### config.mk
export PLATFORM = asap7
export DESIGN_NAME = i2c_responder
export DESIGN_NICKNAME = d
export VERILOG_FILES = /design/src/rtl/i2c_responder.sv
export SDC_FILE = /design/constraint.sdc
export NUM_CORES = 1
export LEC_CHECK = 0
export BUFFER_PORTS_ARGS = -buffer_cell BUFx2_ASAP7_75t_R
export CAP_MARGIN = 10
export CORE_MARGIN = 1
export CORE_UTILIZATION = 43
export CORNER = TC
export DETAILED_ROUTE_END_ITERATION = 7
export GPL_TIMING_DRIVEN = 1
export PLACE_DENSITY = 0.74
export SLEW_MARGIN = 20
export SYNTH_ARGS = -nofsm -noshare
export SYNTH_HDL_FRONTEND = slang
export SYNTH_SLANG_ARGS = --single-unit
### constraint.sdc
# times in ps, capacitances in fF
create_clock -name clk -period 660 [get_ports clk]
set_input_delay 33 -clock clk [delete_from_list [all_inputs] [get_ports clk]]
set_output_delay 33 -clock clk [all_outputs]
set_load 1 [all_outputs]
### src/rtl/i2c_responder.sv
// I2C target answering 24-bit configuration writes (address + two data bytes) and
// supplying a 2-byte read-back; SCL/SDA are oversampled on clk.
module i2c_responder #(
    parameter logic [6:0] DEVICE_ADDR = 7'h1A
) (
    input  logic        clk,
    input  logic        reset_n,
    input  logic        scl_in,
    input  logic        sda_in,
    output logic        sda_oe,
    input  logic [15:0] tx_data,
    output logic [15:0] rx_data,
    output logic        rx_valid,
    output logic        busy
);

    typedef enum logic [3:0] {
        ST_IDLE,
        ST_ADDR,
        ST_ADDR_ACK,
        ST_WR_BYTE,
        ST_WR_ACK,
        ST_WR_DONE,
        ST_RD_BYTE,
        ST_RD_ACK,
        ST_IGNORE
    } state_t;

    logic [1:0] scl_sync_q, sda_sync_q;
    logic       scl_prev_q, sda_prev_q;

    // NOTE: state uses non-blocking assignments under an async active-low reset so
    // that every flop samples the pre-edge values of its neighbours.
    always_ff @(posedge clk or negedge reset_n) begin
        if (!reset_n) begin
            scl_sync_q <= 2'b11;
            sda_sync_q <= 2'b11;
            scl_prev_q <= 1'b1;
            sda_prev_q <= 1'b1;
        end else begin
            scl_sync_q <= {scl_sync_q[0], scl_in};
            sda_sync_q <= {sda_sync_q[0], sda_in};
            scl_prev_q <= scl_sync_q[1];
            sda_prev_q <= sda_sync_q[1];
        end
    end

    logic scl, sda, scl_rise, scl_fall, start_cond, stop_cond;
    assign scl        = scl_sync_q[1];
    assign sda        = sda_sync_q[1];
    assign scl_rise   = scl & ~scl_prev_q;
    assign scl_fall   = ~scl & scl_prev_q;
    // SCL must be high on both samples so an SDA change alongside an SCL edge is a data bit.
    assign start_cond = scl & scl_prev_q & sda_prev_q & ~sda;
    assign stop_cond  = scl & scl_prev_q & ~sda_prev_q & sda;

    state_t      state_q, state_d;
    logic [3:0]  bit_cnt_q, bit_cnt_d;
    logic [15:0] shift_q, shift_d;
    logic        byte_idx_q, byte_idx_d;
    logic        sda_oe_q, sda_oe_d;
    logic [15:0] rx_data_q, rx_data_d;
    logic        rx_valid_q, rx_valid_d;

    // NOTE: every signal gets its hold value first, so no path through the case infers a latch.
    always_comb begin
        state_d    = state_q;
        bit_cnt_d  = bit_cnt_q;
        shift_d    = shift_q;
        byte_idx_d = byte_idx_q;
        sda_oe_d   = sda_oe_q;
        rx_data_d  = rx_data_q;
        rx_valid_d = 1'b0;

        if (start_cond) begin
            state_d    = ST_ADDR;
            bit_cnt_d  = 4'd0;
            byte_idx_d = 1'b0;
            sda_oe_d   = 1'b0;
        end else if (stop_cond) begin
            state_d  = ST_IDLE;
            sda_oe_d = 1'b0;
        end else begin
            unique case (state_q)
                ST_ADDR, ST_WR_BYTE: begin
                    if (scl_rise) begin
                        shift_d   = {shift_q[14:0], sda};
                        bit_cnt_d = bit_cnt_q + 4'd1;
                    end else if (scl_fall && bit_cnt_q == 4'd8) begin
                        if (state_q == ST_WR_BYTE) begin
                            state_d  = ST_WR_ACK;
                            sda_oe_d = 1'b1;
                        end else if (shift_q[7:1] == DEVICE_ADDR) begin
                            state_d  = ST_ADDR_ACK;
                            sda_oe_d = 1'b1;
                        end else begin
                            state_d = ST_IGNORE;
                        end
                    end
                end
                ST_ADDR_ACK: begin
                    // Reads leave on the ACK's rising edge so the falling edge ending it drives bit 7.
                    if (scl_rise && shift_q[0]) begin
                        shift_d   = tx_data;
                        bit_cnt_d = 4'd0;
                        state_d   = ST_RD_BYTE;
                    end else if (scl_fall) begin
                        sda_oe_d  = 1'b0;
                        bit_cnt_d = 4'd0;
                        state_d   = ST_WR_BYTE;
                    end
                end
                ST_WR_ACK: begin
                    if (scl_fall) begin
                        sda_oe_d  = 1'b0;
                        bit_cnt_d = 4'd0;
                        if (byte_idx_q) begin
                            rx_data_d  = shift_q;
                            rx_valid_d = 1'b1;
                            state_d    = ST_WR_DONE;
                        end else begin
                            byte_idx_d = 1'b1;
                            state_d    = ST_WR_BYTE;
                        end
                    end
                end
                ST_RD_BYTE: begin
                    if (scl_fall) begin
                        if (bit_cnt_q == 4'd8) begin
                            sda_oe_d  = 1'b0;
                            bit_cnt_d = 4'd0;
                            state_d   = ST_RD_ACK;
                        end else begin
                            sda_oe_d  = ~shift_q[15];
                            shift_d   = {shift_q[14:0], 1'b0};
                            bit_cnt_d = bit_cnt_q + 4'd1;
                        end
                    end
                end
                ST_RD_ACK: begin
                    if (scl_rise) begin
                        if (!sda && !byte_idx_q) begin
                            byte_idx_d = 1'b1;
                            bit_cnt_d  = 4'd0;
                            state_d    = ST_RD_BYTE;
                        end else begin
                            state_d = ST_IGNORE;
                        end
                    end
                end
                default: ;
            endcase
        end
    end

    always_ff @(posedge clk or negedge reset_n) begin
        if (!reset_n) begin
            state_q    <= ST_IDLE;
            bit_cnt_q  <= 4'd0;
            shift_q    <= 16'h0000;
            byte_idx_q <= 1'b0;
            sda_oe_q   <= 1'b0;
            rx_data_q  <= 16'h0000;
            rx_valid_q <= 1'b0;
        end else begin
            state_q    <= state_d;
            bit_cnt_q  <= bit_cnt_d;
            shift_q    <= shift_d;
            byte_idx_q <= byte_idx_d;
            sda_oe_q   <= sda_oe_d;
            rx_data_q  <= rx_data_d;
            rx_valid_q <= rx_valid_d;
        end
    end

    assign sda_oe   = sda_oe_q;
    assign rx_data  = rx_data_q;
    assign rx_valid = rx_valid_q;
    assign busy     = (state_q == ST_ADDR_ACK) || (state_q == ST_WR_BYTE) ||
                      (state_q == ST_WR_ACK)   || (state_q == ST_WR_DONE) ||
                      (state_q == ST_RD_BYTE)  || (state_q == ST_RD_ACK);

endmodule

### asap7_excerpts/config.mk
# Some lines of asap7/config.mk
# A value set with ?= is a default, which the design's own settings replace.
export DONT_USE_CELLS          = *x1p*_ASAP7* *xp*_ASAP7*
export DONT_USE_CELLS          += SDF* ICG*
export PLACE_DENSITY ?= 0.60
export MIN_ROUTING_LAYER       ?= M2
export MIN_CLK_ROUTING_LAYER   ?= M4
export MAX_ROUTING_LAYER       ?= M7
### asap7_excerpts/tech.lef
# Some lines of asap7/lef/asap7_tech_1x_201209.lef
LAYER M2
  TYPE ROUTING ;
  DIRECTION HORIZONTAL ;
  WIDTH 0.018 ;
  PITCH 0.045 0.036 ;
END M2
LAYER M3
  TYPE ROUTING ;
  DIRECTION VERTICAL ;
  PITCH 0.036 ;
  WIDTH 0.018 ;
END M3
LAYER M4
  TYPE ROUTING ;
  DIRECTION HORIZONTAL ;
  PITCH 0.048 ;
  WIDTH 0.024 ;
END M4
LAYER M5
  TYPE ROUTING ;
  DIRECTION VERTICAL ;
  PITCH 0.048 ;
  WIDTH 0.024 ;
END M5
LAYER M6
  TYPE ROUTING ;
  DIRECTION HORIZONTAL ;
  PITCH 0.064 ;
  WIDTH 0.032 ;
END M6
LAYER M7
  TYPE ROUTING ;
  DIRECTION VERTICAL ;
  PITCH 0.064 ;
  WIDTH 0.032 ;
  TYPE ROUTING ;
  DIRECTION VERTICAL ;
END M7
# Some lines of asap7/lef/asap7sc7p5t_28_R_1x_220121a.lef
SITE asap7sc7p5t
  CLASS CORE ;
  SIZE 0.054 BY 0.270 ;
END asap7sc7p5t
### asap7_excerpts/setRC.tcl
# Some lines of asap7/setRC.tcl
# kohm/um and fF/um, for estimates until the routed wires are extracted.
set_layer_rc -layer M2 -resistance 4.62311E-02 -capacitance 1.84542E-01
set_layer_rc -layer M3 -resistance 3.63251E-02 -capacitance 1.53955E-01
set_layer_rc -layer M4 -resistance 2.03083E-02 -capacitance 1.89434E-01
set_layer_rc -layer M5 -resistance 1.93005E-02 -capacitance 1.71593E-01
set_layer_rc -layer M6 -resistance 1.18619E-02 -capacitance 1.76146E-01
set_layer_rc -layer M7 -resistance 1.25311E-02 -capacitance 1.47030E-01
set_wire_rc -signal -resistance 3.23151E-02 -capacitance 1.73323E-01
set_wire_rc -clock -resistance 5.13971E-02 -capacitance 1.44549E-01
### asap7_excerpts/cells.lib
/* An excerpt, not the whole library; the values are those that the flow read. Cells: for some kinds
   of gate, the type with the most instances after synthesis (run 1). Some cells of the worst setup
   path after synthesis (run 1) are included. Some of that path's arcs have their delay table, in
   full. Where several tables fit an arc's edges, the slowest sets its delay; tables that set no
   delay on this path are left out. Further tables are examples, with their first few index points
   only. Units and nominal conditions, the same in each file, are given once. Everything else is
   left out. */
/* asap7/lib/NLDM/asap7sc7p5t_AO_RVT_TT_nldm_211120.lib.gz */
library (asap7sc7p5t_AO_RVT_TT_nldm_211120) {
  delay_model : table_lookup;
  capacitive_load_unit (1,ff);
  leakage_power_unit : "1pW";
  time_unit : "1ps";
  voltage_unit : "1V";
  nom_temperature : 25;
  nom_voltage : 0.7;
  operating_conditions (PVT_0P7V_25C) {
    process : 1;
    temperature : 25;
    voltage : 0.7;
  }
  lu_table_template (delay_template_7x7_x1) {
    variable_1 : input_net_transition;
    variable_2 : total_output_net_capacitance;
  }
  cell (AO21x1_ASAP7_75t_R) {
    area : 0.08748;
    leakage_power () {
      value : 121.333;
    }
    pin (Y) {
      direction : output;
      function : "(A1 * A2) + (B)";
      max_capacitance : 46.08;
    }
    pin (A1) {
      direction : input;
      capacitance : 0.556025;
      rise_capacitance : 0.556025;
      fall_capacitance : 0.547479;
    }
    pin (A2) {
      direction : input;
      capacitance : 0.57002;
      rise_capacitance : 0.57002;
      fall_capacitance : 0.56961;
    }
    pin (B) {
      direction : input;
      capacitance : 0.570737;
      rise_capacitance : 0.56451;
      fall_capacitance : 0.570737;
    }
  }
  cell (AO32x1_ASAP7_75t_R) {
    area : 0.11664;
    pin (Y) {
      direction : output;
      function : "(A1 * A2 * A3) + (B1 * B2)";
      max_capacitance : 46.08;
      timing () {
        related_pin : "A3";
        timing_sense : positive_unate;
        timing_type : combinational;
        when : "(A1 * A2 * B1 * !B2)";
        cell_fall (delay_template_7x7_x1) {
          index_1 ("5, 10, 20, 40, 80, 160, 320");
          index_2 ("0.72, 1.44, 2.88, 5.76, 11.52, 23.04, 46.08");
          values ( \
            "29.8476, 33.2984, 38.9763, 49.0875, 68.1397, 105.643, 180.383", \
            "31.2542, 34.6926, 40.4249, 50.5347, 69.5734, 107.084, 181.827", \
            "33.9202, 37.3671, 43.119, 53.2238, 72.2815, 109.783, 184.532", \
            "39.0819, 42.5311, 48.2796, 58.3978, 77.4599, 114.929, 189.676", \
            "47.4396, 51.0664, 56.99, 67.2338, 86.3645, 123.878, 198.647", \
            "59.7563, 63.6549, 69.8468, 80.3318, 99.6069, 137.228, 211.989", \
            "78.2717, 82.5525, 89.1797, 100.038, 119.548, 157.238, 232.072" \
          );
        }
      }
    }
    pin (A1) {
      direction : input;
      capacitance : 0.502399;
      rise_capacitance : 0.498511;
      fall_capacitance : 0.502399;
    }
    pin (A2) {
      direction : input;
      capacitance : 0.416872;
      rise_capacitance : 0.416872;
      fall_capacitance : 0.413182;
    }
    pin (A3) {
      direction : input;
      capacitance : 0.465327;
      rise_capacitance : 0.465327;
      fall_capacitance : 0.461051;
    }
    pin (B1) {
      direction : input;
      capacitance : 0.443051;
      rise_capacitance : 0.443051;
      fall_capacitance : 0.443037;
    }
    pin (B2) {
      direction : input;
      capacitance : 0.401133;
      rise_capacitance : 0.401133;
      fall_capacitance : 0.395474;
    }
  }
}
/* asap7/lib/NLDM/asap7sc7p5t_INVBUF_RVT_TT_nldm_220122.lib.gz */
library (asap7sc7p5t_INVBUF_RVT_TT_nldm_211120) {
  lu_table_template (delay_template_7x7_x1) {
    variable_1 : input_net_transition;
    variable_2 : total_output_net_capacitance;
  }
  cell (BUFx3_ASAP7_75t_R) {
    area : 0.08748;
    pin (Y) {
      direction : output;
      function : "A";
      max_capacitance : 92.16;
      timing () {
        related_pin : "A";
        timing_sense : positive_unate;
        timing_type : combinational;
        cell_fall (delay_template_7x7_x1) {
          index_1 ("5, 10, 20, 40, 80, 160, 320");
          index_2 ("1.44, 2.88, 5.76, 11.52, 23.04, 46.08, 92.16");
          values ( \
            "16.6395, 18.8667, 22.6254, 29.2754, 41.9648, 67.0208, 116.975", \
            "18.3329, 20.5664, 24.3236, 30.9962, 43.6936, 68.7655, 118.733", \
            "22.0225, 24.2364, 27.9728, 34.4761, 47.1618, 72.2073, 122.171", \
            "28.2286, 30.5576, 34.4179, 41.1153, 53.6814, 78.6843, 128.637", \
            "36.802, 39.3076, 43.3931, 50.3196, 63.009, 88.0221, 137.98", \
            "48.5232, 51.374, 55.7983, 62.9923, 75.8811, 100.929, 150.946", \
            "64.3952, 67.6884, 72.6856, 80.5673, 93.6845, 118.575, 168.232" \
          );
        }
      }
    }
    pin (A) {
      direction : input;
      capacitance : 0.62959;
      rise_capacitance : 0.62959;
      fall_capacitance : 0.629566;
    }
  }
  cell (INVx1_ASAP7_75t_R) {
    area : 0.04374;
    leakage_power () {
      value : 51.1588;
    }
    pin (Y) {
      direction : output;
      function : "!A";
      max_capacitance : 46.08;
    }
    pin (A) {
      direction : input;
      capacitance : 0.619928;
      rise_capacitance : 0.619928;
      fall_capacitance : 0.619647;
    }
  }
}
/* asap7/lib/NLDM/asap7sc7p5t_SEQ_RVT_TT_nldm_220123.lib */
library (asap7sc7p5t_SEQ_RVT_TT_nldm_220123) {
  power_lut_template (passive_power_template_7x1) {
    variable_1 : input_transition_time;
  }
  cell (DFFASRHQNx1_ASAP7_75t_R) {
    area : 0.37908;
    leakage_power () {
      value : 288.555;
    }
    pin (QN) {
      direction : output;
      function : "IQN";
      max_capacitance : 46.08;
    }
    pin (CLK) {
      direction : input;
      capacitance : 0.462899;
      rise_capacitance : 0.462899;
      fall_capacitance : 0.461096;
      internal_power () {
        when : "(!D * !RESETN * !SETN * !QN)";
        rise_power (passive_power_template_7x1) {
          index_1 ("5, 10");
          values ( \
            "0.267014, 0.264108" \
          );
        }
      }
    }
    pin (D) {
      direction : input;
      capacitance : 0.561679;
      rise_capacitance : 0.561679;
      fall_capacitance : 0.558755;
    }
    pin (RESETN) {
      direction : input;
      capacitance : 0.73979;
      rise_capacitance : 0.73979;
      fall_capacitance : 0.737324;
    }
    pin (SETN) {
      direction : input;
      capacitance : 1.07945;
      rise_capacitance : 1.07724;
      fall_capacitance : 1.07945;
    }
    ff (IQN,IQNN) {
      clear : "!SETN";
      clocked_on : "CLK";
      next_state : "!D";
      preset : "!RESETN";
    }
  }
}
/* asap7/lib/NLDM/asap7sc7p5t_SIMPLE_RVT_TT_nldm_211120.lib.gz */
library (asap7sc7p5t_SIMPLE_RVT_TT_nldm_211120) {
  lu_table_template (delay_template_7x7_x1) {
    variable_1 : input_net_transition;
    variable_2 : total_output_net_capacitance;
  }
  power_lut_template (power_template_7x7_x1) {
    variable_1 : input_transition_time;
    variable_2 : total_output_net_capacitance;
  }
  cell (AND3x1_ASAP7_75t_R) {
    area : 0.08748;
    leakage_power () {
      value : 100.76;
    }
    pin (Y) {
      direction : output;
      function : "(A * B * C)";
      max_capacitance : 46.08;
      timing () {
        related_pin : "A";
        timing_sense : positive_unate;
        timing_type : combinational;
        cell_fall (delay_template_7x7_x1) {
          index_1 ("5, 10, 20, 40, 80, 160, 320");
          index_2 ("0.72, 1.44, 2.88, 5.76, 11.52, 23.04, 46.08");
          values ( \
            "13.8112, 16.4635, 21.3228, 30.7402, 49.4313, 86.7502, 161.356", \
            "15.6351, 18.288, 23.1611, 32.5894, 51.2921, 88.6078, 163.219", \
            "18.9512, 21.6271, 26.5199, 35.9318, 54.6413, 91.9571, 166.57", \
            "23.537, 26.3348, 31.3535, 40.8428, 59.5461, 96.8448, 171.485", \
            "29.7724, 32.7589, 37.8929, 47.4787, 66.1869, 103.551, 178.252", \
            "37.9195, 41.2183, 46.6015, 56.2347, 74.942, 112.38, 187.077", \
            "48.4817, 52.2812, 58.1497, 68.1006, 86.8403, 124.176, 199.018" \
          );
        }
      }
    }
    pin (A) {
      direction : input;
      capacitance : 0.589755;
      rise_capacitance : 0.589102;
      fall_capacitance : 0.589755;
    }
    pin (B) {
      direction : input;
      capacitance : 0.553015;
      rise_capacitance : 0.553015;
      fall_capacitance : 0.541101;
    }
    pin (C) {
      direction : input;
      capacitance : 0.55229;
      rise_capacitance : 0.55229;
      fall_capacitance : 0.539277;
    }
  }
  cell (NAND2x1_ASAP7_75t_R) {
    area : 0.08748;
    leakage_power () {
      value : 91.2355;
    }
    pin (Y) {
      direction : output;
      function : "(!A) + (!B)";
      max_capacitance : 46.08;
      internal_power () {
        related_pin : "B";
        rise_power (power_template_7x7_x1) {
          index_1 ("5, 10");
          index_2 ("0.72, 1.44, 2.88");
          values ( \
            "0.193895, 0.201608, 0.207855", \
            "0.186267, 0.19231, 0.1993" \
          );
        }
      }
    }
    pin (A) {
      direction : input;
      capacitance : 0.990183;
      rise_capacitance : 0.990183;
      fall_capacitance : 0.953971;
    }
    pin (B) {
      direction : input;
      capacitance : 0.990331;
      rise_capacitance : 0.988843;
      fall_capacitance : 0.990331;
    }
  }
}
The excerpt's cells in the synthesized netlist (run 1)
- cells by type (cell type ; count ; area (sq um)):
    DFFASRHQNx1 ; 49 ; 18.575
    INVx1 ; 37 ; 1.618
    NAND2x1 ; 29 ; 2.537
    AO21x1 ; 28 ; 2.449
    AND3x1 ; 24 ; 2.100
    AO32x1 ; 5 ; 0.583
    BUFx3 ; 3 ; 0.262
    other types (28) ; 137 ; 14.740
    total ; 312 ; 42.865

Cell delays on the worst setup path before layout (run 1)
Ideal clock, no wire load.
- path kind: register to register
- launch clock arrival: 0.0 ps
- arc by arc (cell type ; pins ; edge in and out ; slew at the input (ps) ; output load (fF) ; arc delay (ps)):
    DFFASRHQNx1 ; CLK -> QN ; rise -> fall ; 0.0 ; 3.56 ; 68.6
    INVx1 ; A -> Y ; fall -> rise ; 42.5 ; 0.95 ; 17.7
    AND4x1 ; C -> Y ; rise -> rise ; 19.9 ; 3.46 ; 45.6
    OAI21x1 ; A2 -> Y ; rise -> fall ; 38.5 ; 0.46 ; 12.8
    AO32x1 ; A3 -> Y ; fall -> fall ; 13.0 ; 0.63 ; 31.6
    BUFx3 ; A -> Y ; fall -> fall ; 11.4 ; 5.92 ; 25.0
    BUFx2 ; A -> Y ; fall -> fall ; 17.8 ; 5.90 ; 31.5
    AND3x1 ; A -> Y ; fall -> fall ; 24.2 ; 1.13 ; 21.5
    AOI21x1 ; B -> Y ; fall -> rise ; 11.1 ; 0.56 ; 11.4
- arrival time: 265.7 ps
- required time: 634.7 ps
- setup slack: 368.9 ps

==> results of run 1 <==
[logic make-up (layout without fill, tap and decap cells)]
logic type      count (synthesis)  in the layout  share of synthesized area, %
xor+xnor                        3              3                         1.122
compound gates                 96             96                         24.39
simple gates                  106            106                         22.65
buf+inv                        56             99                         8.095
fa+ha+maj                       1              1                        0.3061
flops                          49             49                         43.33
other cells                     1             49                        0.1020
[cells in the mapped netlist (5+ instances only)]
cell         count  area, um2
DFFASRHQNx1     49      18.57
INVx1           37      1.618
NAND2x1         29      2.537
AO21x1          28      2.449
AND3x1          24      2.100
AOI21x1         22      2.566
OA21x2          21      2.143
NOR2x1          18      1.575
BUFx2            9     0.6561
OR3x1            9     0.7873
AND2x2           8     0.6998
OA211x2          8     0.9331
AND4x1           5     0.5103
AO32x1           5     0.5832
OR4x1            5     0.5103
[per-layer routing]
metal	global-route usage [%]	vias to the layer above	wire length [um]
M1	-	1192	-
M2	15.83	1681	295
M3	13.26	182	381
M4	1.873	30	75
M5	1.964	0	27
M6	0	0	0
M7	0	-	0
[metrics by stage]
| step | total power, uW | std cells | hold slack [ps] | setup slack, ps |
|---|---|---|---|---|
| after floorplan | 344.8 | 360 | 6.332 | 368.9 |
| after global placement | 374.7 | 454 | 38.47 | 251.1 |
| after detailed placement | 376.7 | 454 | 38.51 | 249.0 |
| after CTS | 418.2 | 468 | 12.82 | 243.1 |
| after global routing | 436.2 | 475 | 11.77 | 248.0 |
| final | 419.1 | 475 | 14.17 | 257.8 |
[path summary, 6_finish.rpt]
| kind | cells past startpoint | slack [ps] | to |
|---|---|---|---|
| min in group clk | 4 | 16 | scl_sync_q[0] |
| setup / recovery | 5 | 258 | shift_q[1] |
| hold reg to reg | 1 | 44 | scl_sync_q[1] |
| setup reg to reg | 5 | 258 | shift_q[1] |
| hold / removal | 4 | 14 | shift_q[2] |
| max in group asynchronous | 4 | 595 | scl_sync_q[0] |
[critical path, stage by stage, from the launching register on]
cell         delay, ps
DFFASRHQNx1        107
INVx1               55
AND3x1              48
AO32x1              86
NAND2x2             57
AOI21x1             24
[power groups by stage]
stage	logic (uW)	clock network, uW	registers (uW)
2_1_floorplan	182	0	163
3_3_place_gp	198	0	177
3_5_place_dp	199	0	178
4_1_cts	201	43.6	174
5_1_grt	213	45.7	177
6_report	202	42.5	174
[cell type report]
type / count / area (um2)
clock inverters: 3 / 0.5249
clock buffers: 5 / 0.3645
flip-flops and latches: 49 / 18.57
repair buffers: 52 / 4.330
tie cells: 49 / 2.143
fillers: 511 / 46.00
multi-input cells: 206 / 20.78
well taps: 72 / 2.100
inverters: 39 / 1.764
[flip-flops by register name, summed over array words and instances (netlist names)]
name        flops
bit_cnt_q       4
byte_idx_q      1
rx_data        16
rx_valid        1
scl_prev_q      1
scl_sync_q      2
sda_oe          1
sda_prev_q      1
sda_sync_q      2
shift_q        16
state_q         4
[timing repair]
item                      in CTS  in global routing
hold endpoints to repair       2                  9
hold buffers                   6                  3
gates resized for setup        0                  0
==> metrics.yaml, run 1 <==
status: "finished clean"
cp-start-kind: "register"
cts_sinks: 49
hold_class: "input port to async pin"
slew_violations: 0
clk_pin_slew_worst_paths_ps: 51
synth_cell_types: 35
grt_pass1_vias: 2748
fp.dieH_um: 11.98
core_um2: 96.58
root_buffer: "BUFx2"
drt_iter0_drc: 75
areaGrowthSynthToFinish_pct: 17.99
initial_core_util_pct: 44.38
finalCriticalPeriod_ps: 402.2
cp_data_arrival_time_ps: 441
final_util_pct: 52.37
port_buffers: 38
postLayoutCellArea_um2: 50.58
hpwl_um: 568.7
ys_warn_count: 1
vias_per_cell: 6.495
seq_area_frac_synth_pct: 43.33
antenna_left: 0
max_cap_viol_count: 0
crit_start: "state_q[0]"
routedWlPerCell_um: 1.640
fmaxAchievable_mhz: 2486
crit_fanout: 17
synth_ff_type: "DFFASRHQNx1"
num-nets-final: 422
grt_max_degree: 50
overflow: 0
rr_startpoint: "state_q[0]"
pwr-share-clk_pct: 10.1
worst_pin_slew_ps: 139.0
io-pin-count: 39
switchingPower_uw: 169.6
place_congestion: 0.5551
final_common_cell: "BUFx2"
async_reset_ff_share_pct: 100.0
syn_inst: 312
dpl_cell_area_um2: 48.22
syn_area_per_cell_um2: 0.1374
drc: 0
final_cell_mix: "BUFx2, DFFASRHQNx1, TIEHIx1"
gr-usage-all-layers_pct: 6.734
drt_wl_total_um: 779
cellPowerDensity_nw_per_um2: 8287
setup_tns_ps: 0
critPathKind: "register to register"
cp.required_ps: 699
cts_max_path_buffers: 2
cts_buffers: 5
leakage_uw: 0.03566
ys_ff_latch: 49
drive_above_1_share_pct: 27.54
finalSetupViolations: 0
cts_setup_buffers: 0
fin_crit_sh_pct: 60.94
p_comb_share_pct: 48.3
row_count: 36
die_x_um: 11.98
diodes: 0
intPower_uw: 249.5
vias: 3085
critPathCaptureType: "register"
p_sw_share_pct: 40.46
seqPwrFrac_pct: 41.6
htree_levels: 2
finalHoldViolCount: 0
irDropWorstVdd_mv: 2.124
synth_area_um2: 42.87
dieArea_um2: 143.6
slew_headroom_pct: 56.56
drt-pass1-iter-count: 3
grt_pass1_wl_um: 1301
skew_ps: 8.030
rsz0062_at_grt: "no"
cts_tree: "built"
insertion_delay_ps: 60
No activity file was read; power rests on OpenSTA's default activity.
==> run 2, diff against run 1 <==
- ABC_AREA: default -> 1
- PLACE_DENSITY: 0.74 -> 0.75
- clock period: 660 -> 320 ps (I/O delays scaled with it)
==> metrics.yaml, run 2 <==
status: "finished clean"
finalCriticalPeriod_ps: 313.8  # -88.37 ps
hpwl_um: 667.7  # +17%
dpl_worst_slack_ps: 4.211  # -244.8 ps
die_x_um: 12.59  # +5.1%
antenna_left: 0  # unchanged
dp_cells: 527  # +16%
finalHoldViolCount: 0  # unchanged
synth.most_common_cell: "NAND2x1"
holdWs_ps: 2.411  # -11.76 ps
place_congestion: 0.5793  # +4.4%
fillers: 600  # +17%
cts_max_path_buffers: 2  # unchanged
root_buffer: "BUFx2"
clk_pin_slew_worst_paths_ps: 56  # +5 ps
gr-usage-all-layers_pct: 6.953  # +0.22 points
drc: 0  # unchanged
vias_per_cell: 5.797  # -11%
areaGrowthSynthToFinish_pct: 22.10
synth_top_area_share_pct: 38.51  # -4.8 points
max_cap_viol_count: 0  # unchanged
fin_ws_ps: 6.157  # -251.6 ps
drt_wl_total_um: 865  # +11%
postLayoutCellArea_um2: 58.89  # +16%
skew_ps: 9.714  # +1.683 ps
synth_area_um2: 48.23  # +13%
slew_violations: 0  # unchanged
p_comb_share_pct: 39.3  # -9.0 points
cellPowerDensity_nw_per_um2: 9371  # +13%
grt_max_degree: 34  # -32%
core_um2: 108.0  # +12%
hold-path-cell-count: 5
hold_start: "tx_data[6]"
routedWlPerCell_um: 1.515  # -7.6%
cts_sinks: 49  # unchanged
p_sw_share_pct: 42.02  # +1.6 points
final_common_cell: "BUFx2"
cp_data_arrival_time_ps: 355  # -86 ps
timing.rr.end: "bit_cnt_q[3]"
async_reset_ff_share_pct: 100.0  # unchanged
diodes: 0  # unchanged
grtUsagem4_pct: 1.405  # -0.47 points
seq_area_frac_synth_pct: 38.51  # -4.8 points
r2r_cells: 9  # +4
row_count: 38  # +5.6%
ys_top_cells_by_count: "NAND2x1, NOR2x1, DFFASRHQNx1"
num-nets-final: 514  # +22%
synth_ff_type: "DFFASRHQNx1"
cp-start-kind: "register"
switchingPower_uw: 231.9  # +37%
seqPwrFrac_pct: 44.4  # +2.8 points
irDropWorstVdd_mv: 4.074  # +92%
grt_busiest_layer: "M2"
crit_fanout: 4  # -13
fin_crit_sh_pct: 98.08  # +37 points
grt_pass1_wl_um: 1467  # +13%
r2r_slack_ps: 6  # -252 ps
critPathKind: "register to register"
hold_path_end: "shift_q[6]"
synthTopCellsByArea: "DFFASRHQNx1, NAND2x1, OAI21x1"
intPower_uw: 319.9  # +28%
vias: 3310  # +7.3%
hold_class: "input port to register"
synth.largest_area_cell: "DFFASRHQNx1"
initial_core_util_pct: 44.64  # +0.26 points
rr_startpoint: "state_q[2]"
layout.cells.non_filler: 571  # +20%
final_cell_mix: "BUFx2, NAND2x1, NOR2x1"
fmaxAchievable_mhz: 3186  # +28%
dpl_cell_area_um2: 55.26  # +15%
insertion_delay_ps: 63  # +3 ps
ys_ff_latch: 49  # unchanged
setup_tns_ps: 0  # unchanged
overflow: 0  # unchanged
htree_levels: 2  # unchanged
port_buffers: 38  # unchanged
fp.dieH_um: 12.59  # +5.1%
drt_iter0_drc: 60  # -20%
grt_pass1_vias: 3138  # +14%
io-pin-count: 39  # unchanged
ys_warn_count: 1  # unchanged
worst_pin_slew_ps: 125.6  # -13.40 ps
cts_tree: "built"
gr-usage-m3_pct: 13.92  # +0.66 points
grtUsagem2_pct: 16.53  # +0.70 points
pwr-share-clk_pct: 16.3  # +6.2 points
drt-pass1-iter-count: 3  # unchanged
syn_area_per_cell_um2: 0.1329  # -3.3%
syn_inst: 363  # +16%
cp.required_ps: 362  # -337 ps
critPathCaptureType: "register"
leakage_uw: 0.04803  # +35%
synth_cell_types: 29  # -17%
rsz0062_at_grt: "yes"
cts_buffers: 5  # unchanged
drive_above_1_share_pct: 29.29  # +1.7 points
slew_headroom_pct: 60.75  # +4.2 points
finalSetupViolations: 0  # unchanged
dieArea_um2: 158.5  # +10%
-- run 2: cell types whose count changed after synthesis, moves of 8 or more --
cell | before | now
AND3x1 | 24 | 1
NAND2x1 | 29 | 63
OA211x2 | 8 | 0
NAND3x1 | 0 | 12
NOR2x1 | 18 | 51
OR3x1 | 9 | 1
OAI21x1 | 3 | 41
AOI21x1 | 22 | 11
INVx1 | 37 | 45
-- run 2: cell families after synthesis --
kind of cell,share of synthesized area [%]
compound gates,20.80
xor+xnor,0.6651
buf+inv,8.041
flops,38.51
other cells,0.09069
simple gates,31.89
-- run 2: layer usage --
metal  wire length, um  vias up
M1                   -     1348
M2                 335     1781
M3                 427      148
M4                  68       33
M5                  34        0
M6                   0        0
M7                   0        -
-- run 2: worst max-delay path by stage --
stage | start | to | slack, ps | cells past startpoint
floorplan | state_q[3] | bit_cnt_q[2] | 22 | 8
global placement | state_q[3] | bit_cnt_q[2] | 9 | 8
detailed placement | state_q[3] | shift_q[10] | 4 | 8
CTS | state_q[2] | shift_q[10] | 0.1 | 9
global route | state_q[2] | bit_cnt_q[2] | -2 | 9
finish | state_q[2] | bit_cnt_q[3] | 6 | 9
-- run 2: power groups by stage --
stage | Sequential, uW | Combinational [uW] | Clock, uW
3_5_place_dp | 256 | 200 | 0
2_1_floorplan | 251 | 171 | 0
5_1_grt | 249 | 230 | 96.6
6_report | 245 | 217 | 89.8
3_3_place_gp | 255 | 198 | 0
4_1_cts | 246 | 216 | 91.8
-- run 2: what timing repair did --
action | in CTS | in global routing
endpoints found under the hold margin | 45 | 1
hold buffers | 29 | 1
gates resized for setup | 0 | 4
cloned | 0 | 1
setup buffers | 2 | 3
pin swaps | 0 | 2
setup endpoints to repair | 15 | 18
-- run 2: per-stage QoR --
step                power [uW]  utilization [%]
finish                   551.9            54.51
detailed placement       456.0            51.15
floorplan                421.9                -
CTS                      553.9            53.95
global placement         453.2            51.15
global route             575.8            54.51
-- run 2: critical path, cell delays in order (launching register included) --
cell and delay (ps):
DFFASRHQNx1 86, BUFx3 30, NAND2x2 18, NOR2x1 21
INVx1 21, NAND2x1 23, OR3x1 43, NAND2x2 25
OAI21x1 15, OAI21x1 10
-- run 2: cell type report --
cell class                      count  area, um2  share of cell area, %
Multi-Input combinational cell    248      25.81                  43.82
Inverter                           54      2.566                  4.358
Clock buffer                        5     0.3645                 0.6190
Timing Repair Buffer               87      6.896                  11.71
Sequential cell                    49      18.57                  31.54
Tap cell                           76      2.216                  3.763
Tie cell                           49      2.143                  3.640
Clock inverter                      3     0.3208                 0.5447
==> run 3, diff against run 2 <==
- CORE_UTILIZATION: 43 -> 35
- PLACE_DENSITY: 0.75 -> 0.66
==> metrics.yaml, run 3 (same netlist as run 2, synthesis figures left out) <==
die_x_um: 13.74  # +9.1%
cts_sinks: 49  # unchanged
crit_buf_inv: 3  # +1
htree_levels: 2  # unchanged
gr-usage-all-layers_pct: 5.624  # -1.3 points
cp.required_ps: 361  # about the same
critPathKind: "register to register"
worst_pin_slew_ps: 126.1  # +0.4604 ps
num-nets-final: 505  # -1.8%
finalHoldViolCount: 0  # unchanged
max_cap_viol_count: 0  # unchanged
grt_pass1_wl_um: 1409  # -4.0%
irDropWorstVdd_mv: 4.126  # +1.3%
diodes: 0  # unchanged
slew_headroom_pct: 60.61  # -0.14 points
initial_core_util_pct: 35.62  # -9.0 points
cp-start-kind: "register"
final_cell_mix: "NAND2x1, BUFx2, NOR2x1"
status: "finished clean"
finalSetupViolations: 0  # unchanged
report.power.total_uw: 563.8  # +2.2%
routedWlPerCell_um: 1.430  # -5.6%
vias_per_cell: 5.685  # -1.9%
dp_cells: 537  # +1.9%
leakage_uw: 0.04719  # -1.7%
drt_wl_total_um: 818  # -5.4%
layout.cells.non_filler: 572  # +0.18%
setup_tns_ps: 0  # unchanged
max_stage_delay_ps: 85  # about the same
fmaxAchievable_mhz: 3222  # +1.1%
antenna_left: 0  # unchanged
drive_above_1_share_pct: 27.57  # -1.7 points
rsz0062_at_grt: "no"
drc: 0  # unchanged
hold_class: "input port to async pin"
areaGrowthSynthToFinish_pct: 21.86
skew_ps: 4.507  # -5.207 ps
root_buffer: "BUFx4"
core_um2: 135.4  # +25%
critPathSlowestCell: "DFFASRHQNx1"
place_congestion: 0.5638  # -2.7%
finalCriticalPeriod_ps: 310.3  # -3.516 ps
cp_data_arrival_time_ps: 351  # -4 ps
cellPowerDensity_nw_per_um2: 9593  # +2.4%
dieArea_um2: 188.7  # +19%
crit_chain: "INVx4 -> NAND2x2 -> NOR2x2 -> INVx3 -> AO21x1 -> AND3x1 -> BUFx10 -> NAND2x1 -> OAI21x1"
critPathCaptureType: "register"
overflow: 0  # unchanged
grt_max_degree: 33  # -2.9%
row_count: 43  # +13%
fin_crit_sh_pct: 96.98  # -1.1 points
insertion_delay_ps: 60  # -3 ps
port_buffers: 38  # unchanged
drt-pass1-iter-count: 3  # unchanged
fillers: 705  # +18%
io-pin-count: 39  # unchanged
cts_buffers: 5  # unchanged
cts_tree: "built"
cts_resized: 0  # unchanged
grt_pass1_vias: 3143  # +0.16%
clk_pin_slew_worst_paths_ps: 29  # -27 ps
hpwl_um: 661.3  # -0.96%
drt_iter0_drc: 45  # -25%
slew_violations: 0  # unchanged
path_delay_family: "simple AND/OR/NAND/NOR gates"
crit_fanout: 32  # +28
fp.dieH_um: 13.74  # +9.1%
vias: 3252  # -1.8%
cts_max_path_buffers: 2  # unchanged
[run 3: cell count changes in the layout (fill, tap and decap cells not counted), moves of 2 or more]
cell   delta
INVx6     -2
BUFx2    -10
BUFx3     -2
BUFx4     +4
[run 3: worst reg2reg max path: stages (launching register included)]
cell         delay [ps]
DFFASRHQNx1          85
INVx4                19
NAND2x2              29
NOR2x2               28
INVx3                14
AO21x1               19
AND3x1               28
BUFx10               36
NAND2x1              24
OAI21x1              10
[run 3: layout make-up]
class / instances / area [um2] / share of cell area (%)
Multi-Input combinational cell: 248 / 25.73 / 43.79
Sequential cell: 49 / 18.57 / 31.61
Timing Repair Buffer: 78 / 6.138 / 10.44
Inverter: 54 / 2.566 / 4.366
Tap cell: 86 / 2.508 / 4.267
Tie cell: 49 / 2.143 / 3.647
Clock buffer: 6 / 0.7144 / 1.216
Clock inverter: 2 / 0.3937 / 0.6698
[run 3: final timing paths]
check | from | end | slack (ps) | cells after the start
max in group asynchronous | reset_n | shift_q[6] | 234 | 4
max reg2reg | state_q[2] | shift_q[9] | 10 | 9
min | reset_n | shift_q[11] | 2 | 3
min reg2reg | sda_sync_q[0] | sda_sync_q[1] | 46 | 1
max | state_q[2] | shift_q[9] | 10 | 9
min in group clk | scl_in | scl_sync_q[0] | 5 | 4
[run 3: per-layer routing]
metal  wire [um]  track usage, %  vias up  part of all wire (%)
M1             -               -     1330                     -
M2           339           12.97     1779                    41
M3           410           11.35      112                    50
M4            40           1.353       31                   4.9
M5            27           1.738        0                   3.3
M6             0               0        0                     0
M7             0               0        -                     0
[run 3: what timing repair did]
item	4_1_cts	5_1_grt
setup buffers	0	2
endpoints found under the setup margin	0	11
endpoints found under the hold margin	46	0
hold buffers	25	0
[run 3: through the flow]
step | worst slack (ps) | hold WS [ps] | util (%) | instance area [um2]
after floorplan | 22.19 | -10.67 | - | 50.33
after global placement | 9.024 | 21.51 | 41.06 | 55.61
after detailed placement | 4.622 | 21.63 | 41.06 | 55.61
after CTS | 3.113 | 2.441 | 43.23 | 58.54
after global routing | 0.4891 | 1.697 | 43.40 | 58.77
final | 9.674 | 2.261 | 43.40 | 58.77
[run 3: report_power, final]
| group | total, uW | internal, uW | switching [uW] |
|---|---|---|---|
| combinational | 211 | 96.2 | 115 |
| sequential | 246 | 199 | 47.4 |
| clock | 106 | 45.2 | 61.1 |
